`src/rtl/line_mem_ctrl_pkg.sv`:
```
// Shared bus types and state encoding for the cache-line memory controller.
package structures;

  localparam int unsigned LINE_BITS = 512;
  localparam int unsigned WORD_BITS = 64;
  localparam int unsigned BEATS     = LINE_BITS / WORD_BITS;

  typedef enum logic [1:0] {
    IDLE,
    READ,
    WRITE,
    RESP
  } line_mem_state_t;

  typedef struct packed {
    logic [63:6]          mem_addr;
    logic [LINE_BITS-1:0] mem_data_out;
    logic                 mem_req_load;
    logic                 mem_req_store;
  } mem_bus_req_t;

  typedef struct packed {
    logic [LINE_BITS-1:0] mem_data;
    logic                 mem_ready;
  } mem_bus_resp_t;

endpackage

```
`src/rtl/line_mem_ctrl_register.sv`:
```
// Enable register with asynchronous active-high clear to zero.
module register #(
  parameter int unsigned WIDTH = 1
) (
  input  logic             clk_i,
  input  logic             rst_i,
  input  logic             en_i,
  input  logic [WIDTH-1:0] d_i,
  output logic [WIDTH-1:0] q_o
);

  always_ff @(posedge clk_i or posedge rst_i) begin
    if (rst_i) begin
      q_o <= '0;
    end else if (en_i) begin
      q_o <= d_i;
    end
  end

endmodule

```
`src/rtl/line_mem_ctrl.sv`:
```
// Splits one cache-line load/store into WORD_W-wide beats on a single-outstanding
// memory port and returns the assembled line with a one-cycle ready pulse.
module line_mem_ctrl
  import structures::*;
#(
  parameter int unsigned CACHE_LINE_SIZE = 512,
  parameter int unsigned WORD_W          = 64
) (
  input  logic                clock,
  input  logic                reset,
  input  mem_bus_req_t        req,
  output mem_bus_resp_t       resp,
  output logic [63:0]         mem_addr,
  output logic [WORD_W-1:0]   mem_wdata,
  output logic                mem_re,
  output logic                mem_we,
  input  logic [WORD_W-1:0]   mem_rdata,
  input  logic                mem_ack
);

  localparam int unsigned NBEATS = CACHE_LINE_SIZE / WORD_W;
  localparam int unsigned KW     = $clog2(NBEATS);
  localparam int unsigned WB     = $clog2(WORD_W / 8);
  localparam int unsigned OFF    = KW + WB;
  localparam int unsigned SW     = $bits(line_mem_state_t);

  logic [SW-1:0]              state_bits_q;
  line_mem_state_t            state_q;
  line_mem_state_t            state_d;
  logic [KW-1:0]              k_q;
  logic [KW-1:0]              k_d;
  logic [63:OFF]              addr_q;
  logic [CACHE_LINE_SIZE-1:0] buf_q;
  logic [CACHE_LINE_SIZE-1:0] buf_d;
  logic                       accept;
  logic                       last_beat;

  assign state_q   = line_mem_state_t'(state_bits_q);
  assign accept    = (state_q == IDLE) && (req.mem_req_load || req.mem_req_store);
  assign last_beat = (k_q == KW'(NBEATS - 1));

  always_comb begin
    state_d = state_q;
    k_d     = k_q;
    buf_d   = buf_q;
    unique case (state_q)
      IDLE: begin
        // Store wins when both are requested; the assertion below flags that case.
        if (req.mem_req_store) begin
          state_d = WRITE;
          k_d     = '0;
          buf_d   = req.mem_data_out;
        end else if (req.mem_req_load) begin
          state_d = READ;
          k_d     = '0;
        end
      end
      READ: begin
        if (mem_ack) begin
          buf_d[32'(k_q) * WORD_W +: WORD_W] = mem_rdata;
          k_d = k_q + KW'(1);
          if (last_beat) state_d = RESP;
        end
      end
      WRITE: begin
        if (mem_ack) begin
          k_d = k_q + KW'(1);
          if (last_beat) state_d = RESP;
        end
      end
      RESP: begin
        state_d = IDLE;
      end
    endcase
  end

  register #(.WIDTH(SW)) u_state_reg (
    .clk_i (clock),
    .rst_i (reset),
    .en_i  (1'b1),
    .d_i   (state_d),
    .q_o   (state_bits_q)
  );

  register #(.WIDTH(KW)) u_beat_reg (
    .clk_i (clock),
    .rst_i (reset),
    .en_i  (1'b1),
    .d_i   (k_d),
    .q_o   (k_q)
  );

  register #(.WIDTH(64 - OFF)) u_addr_reg (
    .clk_i (clock),
    .rst_i (reset),
    .en_i  (accept),
    .d_i   (req.mem_addr),
    .q_o   (addr_q)
  );

  register #(.WIDTH(CACHE_LINE_SIZE)) u_line_reg (
    .clk_i (clock),
    .rst_i (reset),
    .en_i  (1'b1),
    .d_i   (buf_d),
    .q_o   (buf_q)
  );

  assign mem_re         = (state_q == READ);
  assign mem_we         = (state_q == WRITE);
  assign mem_addr       = (mem_re || mem_we) ? {addr_q, k_q, {WB{1'b0}}} : '0;
  assign mem_wdata      = buf_q[32'(k_q) * WORD_W +: WORD_W];
  assign resp.mem_data  = buf_q;
  assign resp.mem_ready = (state_q == RESP);

  store_load_exclusive: assert property (@(posedge clock) disable iff (reset)
    !((state_q == IDLE) && req.mem_req_load && req.mem_req_store))
    else $fatal(1, "line_mem_ctrl: load and store requested in the same cycle");

endmodule

```
`config.mk`:
```
export PLATFORM = asap7
export DESIGN_NAME = line_mem_ctrl
export DESIGN_NICKNAME = d
export VERILOG_FILES = /design/src/rtl/line_mem_ctrl_pkg.sv /design/src/rtl/line_mem_ctrl_register.sv /design/src/rtl/line_mem_ctrl.sv
export SDC_FILE = /design/constraint.sdc
export NUM_CORES = 2
export LEC_CHECK = 0
export ABC_AREA = 0
export BUFFER_PORTS_ARGS = -buffer_cell BUFx4_ASAP7_75t_R
export CAP_MARGIN = 15
export CORE_AREA = 1 1 43.4 43.6
export CORNER = BC
export DETAILED_ROUTE_END_ITERATION = 8
export DIE_AREA = 0 0 44.4 44.6
export GPL_TIMING_DRIVEN = 1
export PLACE_DENSITY = 0.57
export SLEW_MARGIN = 20
export SYNTH_ARGS = -nofsm -noshare
export SYNTH_HDL_FRONTEND = slang
export SYNTH_SLANG_ARGS = --single-unit
```
`constraint.sdc`:
```
# times in ps, capacitances in fF
create_clock -name clock -period 1590 [get_ports clock]
set_clock_uncertainty 15 [all_clocks]
set_input_delay 318 -clock clock [delete_from_list [all_inputs] [get_ports clock]]
set_output_delay 318 -clock clock [all_outputs]
set_load 2 [all_outputs]
```
After elaboration in Yosys (flattened, before gate mapping)

Index checks and enable logic that the tools add are counted.

Flip-flop bits (word level): 575
Input port bits: 639
Output and inout port bits: 643
Logic and storage cells: 42

Add/sub/neg operators: 2
Eq/ne operators: 9
Shifts and indexed selects: 3
Muxes and demuxes: 14
Reduce and logical (&&, ||, !) cells: 10

Operators by type and width:

| cell                                                    | count |
|---|---|
| 2-to-1 mux 512 bit                                      | 2 |
| case mux 512 bit (2 select lines)                       | 1 |
| bitwise mux 512 bit                                     | 1 |
| variable shift 64 x 34 -> 512 bit, first input constant | 1 |
| variable part select 512 x 10 -> 64 bit                 | 1 |
| variable part select 64 x 34 -> 512 bit                 | 1 |
| 2-to-1 mux 64 bit                                       | 1 |
| negation 9 -> 34 bit                                    | 1 |
| 2-to-1 mux 3 bit                                        | 3 |
| AND reduction 3 bit                                     | 3 |
| 2-to-1 mux 2 bit                                        | 4 |
| != test 2 x 1 -> 1 bit, second input constant           | 3 |
| case mux 2 bit (3 select lines)                         | 1 |
| case mux 3 bit (2 select lines)                         | 1 |
| equality test 2 bit, second input constant              | 2 |
| nonzero test 2 bit                                      | 2 |
| adder 3 x 1 -> 3 bit, second input constant             | 1 |
| equality test 3 bit, second input constant              | 1 |
| != test 3 bit, second input constant                    | 1 |
| equality test 2 x 1 -> 1 bit, second input constant     | 1 |
| zero test 2 bit                                         | 1 |
| logical OR 1 bit                                        | 2 |
| != test 2 bit, second input constant                    | 1 |
| OR reduction 2 bit                                      | 1 |
| logical AND 1 bit                                       | 1 |

Longest topological paths before layout

Depth after elaboration: 5
Mapped depth: 8
Gate-level depth less buffers: 6

Modules after synthesis

From an unflattened synthesis, not the netlist that was laid out.

Cells, all modules: 5040
Area total of the unflattened synthesis: 608.817 µm²

Modules (own cells, without submodules):

| module                  | times used | cells an instance | area an instance (µm²) | seq. area each (µm²) |
|---|---|---|---|---|
| register at u_line_reg  | 1          | 2676              | 348.914                | 194.089 |
| line_mem_ctrl           | 1          | 2030              | 216.353                | 0.000 |
| register at u_addr_reg  | 1          | 305               | 40.022                 | 21.987 |
| register at u_beat_reg  | 1          | 17                | 2.100                  | 1.137 |
| register at u_state_reg | 1          | 12                | 1.429                  | 0.758 |

Worst setup path before layout

OpenSTA, ideal clock, no wires.

Path type: reg-to-output
Start: register u_beat_reg.q_o[1]
End: output port mem_wdata[53]
Arrival: 187.1 ps
Data required time: 1257.0 ps
Path slack: 1069.9 ps
Stages on the path, launching flop included: 7
Path buffers: 3
Path through: DFFASRHQNx1 > BUFx2 > BUFx2 > BUFx2 > AO21x1 > AO222x2 > OA21x2

Word-level cells in the longest chain between the ends: 1

Ends and longest elaborated chain:

| what                                    | RTL line                     | RTL |
|---|---|---|
| start, declared                         | line_mem_ctrl_register.sv:9  | `output logic [WIDTH-1:0] q_o` |
| start signal, assigned                  | line_mem_ctrl_register.sv:16 | `q_o <= d_i;` |
| variable part select 512 x 10 -> 64 bit | line_mem_ctrl.sv:112         | `assign mem_wdata = buf_q[32'(k_q) * WORD_W +: WORD_W];` |
| end, declared                           | line_mem_ctrl.sv:14          | `output logic [WORD_W-1:0] mem_wdata,` |

No other way between the ends.

Worst setup path in the final report

Start: register u_beat_reg.q_o[0]
End: output port mem_wdata[29]

Same word-level chain as after synthesis.

==> flow_metrics.py <==
metrics = {
    "setup_path": {
        "cp-start-kind": "register",
        "end_kind": "output pin",
        "path_class": "register to output pin",
        "cp.required_ps": 1257,
        "path_max_fanout": 50,
        "cp.arrival_ps": 453,
    },
    "route": {
        "dr_total_vias": 46900,
        "via_per_inst": 8.81,
        "drt_first_pass_iters": 5,
        "routed_wl_um": 25100,
        "drc": 0,
        "postRouteAntennaNets": 0,
        "routedWlPerCell_um": 4.71,
        "drtIter0Drc": 1333,
    },
    "pwr": {
        "leakagePower_nw": 309,
        "pwr_density_cell_mw_per_mm2": 7020,
        "power_frac_comb_pct": 65.2,
        "switchingPower_mw": 1.94,
        "swShare_pct": 42.1,
        "peakVddDrop_uv": 1920,
        "p_int_mw": 2.66,
        "clkPwrFrac_pct": 10.0,
        "seq_power_share_pct": 24.8,
    },
    "logic_synthesis": {
        "avgSynthCellArea_um2": 0.147,
        "yosysSeqAreaShare_pct": 44.3,
        "ys_ff_latch": 575,
        "synth_area_um2": 492,
        "async_flop_share_pct": 100,
        "syn_inst": 3342,
        "synth_ff_type": "DFFASRHQNx1",
        "ys_warn_count": 1,
        "yosysUniqueCellTypes": 38,
    },
    "placement": {
        "hpwl_um": 18000,
        "portBuffers": 1278,
        "routabilityCongestion": 0.599,
        "dp_slack_ps": 864,
        "dp.cells": 5250,
    },
    "timing": {
        "max-slew-margin-rel_pct": 26.7,
        "tns_ps": 0,
        "fmax_mhz": 1270,
        "drv_slew": 0,
        "period_share_pct": 49.4,
        "setup_slack_ps": 804,
        "setup_viol": 0,
        "hold_viol": 0,
        "worst_pin_slew_ps": 234,
        "rsz0062_at_grt": "false",
        "min_period_ps": 786,
    },
    "global_routing": {
        "grt_pass1_wl_um": 32600,
        "grt_pass1_vias": 38700,
        "grt-ovfl-total": 0,
        "track_usage_pct": 14.4,
        "grt_max_degree": 146,
    },
    "die": {
        "die_y_um": 44.6,
        "start_util_pct": 27.4,
        "coreArea_mm2": 0.00179,
        "die_x_um": 44.4,
        "ios": 1282,
        "dieArea_mm2": 0.00198,
        "rows": 157,
    },
    "finish": {
        "fin_cells": 5328,
        "layout_common_cells": "BUFx4 (1278), DFFASRHQNx1 (575), TIEHIx1 (575), INVx1 (515), AO22x1 (320)",
        "antenna_cells": 0,
        "final_common_cell": "BUFx4",
        "finalNetCount": 5550,
        "drive_gt1_share_pct": 39.6,
        "syn2layout_area_growth_pct": 33.2,
    },
    "clock_network": {
        "cts.sinks": 575,
        "insertion_delay_ps": 77,
        "cts-resized-gates": 0,
        "postCtsSetupRepairBufs": 0,
        "htreeDepth": 2,
        "clk_pin_slew_ps": 15,
        "cts_tree": "built",
        "cts_hold_buf": 0,
        "cts_made_buffers": 36,
        "cts-root-buf": "BUFx8",
        "cts_buffer_depth": 3,
    },
    "status": {
        "status": "complete, no violations",
    },
    "job": {
        "cap_violations": 0,
    },
    "min_path": {
        "hp-class": "register to register",
    },
}
[kinds of logic after synthesis]
logic type / Yosys count / share of synthesized area [%]
compound gates: 1427 / 37.2
other cells: 2 / 0.0178
flops: 575 / 44.3
simple gates: 426 / 7.64
xor+xnor: 2 / 0.0652
buf+inv: 910 / 10.7
[cell type report]
class | count | area (um2)
Inverter | 522 | 23.0
Multi-Input combinational cell | 1855 | 222
Tie cell | 578 | 25.3
Timing Repair Buffer | 1343 | 141
Tap cell | 393 | 11.5
Sequential cell | 575 | 218
Clock buffer | 48 | 13.0
Fill cell | 8604 | 1140
Clock inverter | 14 | 2.07
[final timing paths]
check / start / to / slack, ps / cells after the start
max: u_beat_reg.q_o[0] / mem_wdata[29] / 804 / 7
min: u_line_reg.q_o[270] / u_line_reg.q_o[270] / 24 / 1
max reg2reg: u_state_reg.q_o[0] / u_line_reg.q_o[33] / 1043 / 8
min reg2reg: u_line_reg.q_o[270] / u_line_reg.q_o[270] / 24 / 1
max in group asynchronous: reset / u_line_reg.q_o[75] / 1038 / 6
min in group asynchronous: reset / u_addr_reg.q_o[13] / 242 / 2
[metrics by stage]
stage | total power, mW | util (%) | cell area, um2 | hold WS, ps
after floorplan | 3.02 | - | 517 | 22.4
after global placement | 4.11 | 35.4 | 634 | 23.1
after detailed placement | 4.11 | 35.4 | 636 | 23.5
after CTS | 4.57 | 36.3 | 651 | 23.7
after global routing | 4.73 | 36.5 | 656 | 24.5
final | 4.60 | 36.5 | 656 | 23.8
[routing by layer]
metal	track usage (%)	vias up	wire [um]
M7	0	-	0
M6	0	4	4
M5	5.68	14	1730
M4	7.78	1039	4220
M3	26.8	4982	10900
M2	31.4	26400	8220
M1	-	14500	-
[synthesized netlist by cell type, types with 74 or more instances]
| library cell | count | area, um2 |
|---|---|---|
| OAI22x1 | 128 | 18.7 |
| INVx1 | 518 | 22.7 |
| AND2x2 | 93 | 8.14 |
| OA21x2 | 276 | 28.2 |
| AO221x1 | 252 | 36.7 |
| OA211x2 | 89 | 10.4 |
| NAND2x1 | 197 | 17.2 |
| AO21x1 | 115 | 10.1 |
| NOR2x1 | 115 | 10.1 |
| DFFASRHQNx1 | 575 | 218 |
| AO22x1 | 320 | 42.0 |
| BUFx3 | 74 | 6.47 |
| AOI22x1 | 128 | 18.7 |
| BUFx2 | 305 | 22.2 |
[state kept, by name (all words and copies together), names as in the netlist]
signal	cells
u_addr_reg.q_o	58
u_beat_reg.q_o	3
u_line_reg.q_o	512
u_state_reg.q_o	2
[worst max-delay path: stages (launching register included)]
cell         delay, ps
DFFASRHQNx1         46
BUFx3               56
AND2x2              60
BUFx3               56
AO221x1             42
NOR2x1              12
AOI21x1             12
BUFx4               22
[power groups by stage]
stage / combinational (mW) / sequential [mW] / clock (mW)
after floorplan: 1.86 / 1.16 / 0
after global placement: 2.96 / 1.15 / 0
after detailed placement: 2.96 / 1.15 / 0
after CTS: 2.97 / 1.14 / 0.462
after global routing: 3.10 / 1.15 / 0.478
final: 3.00 / 1.14 / 0.461
(Power assumes the default switching activity.)
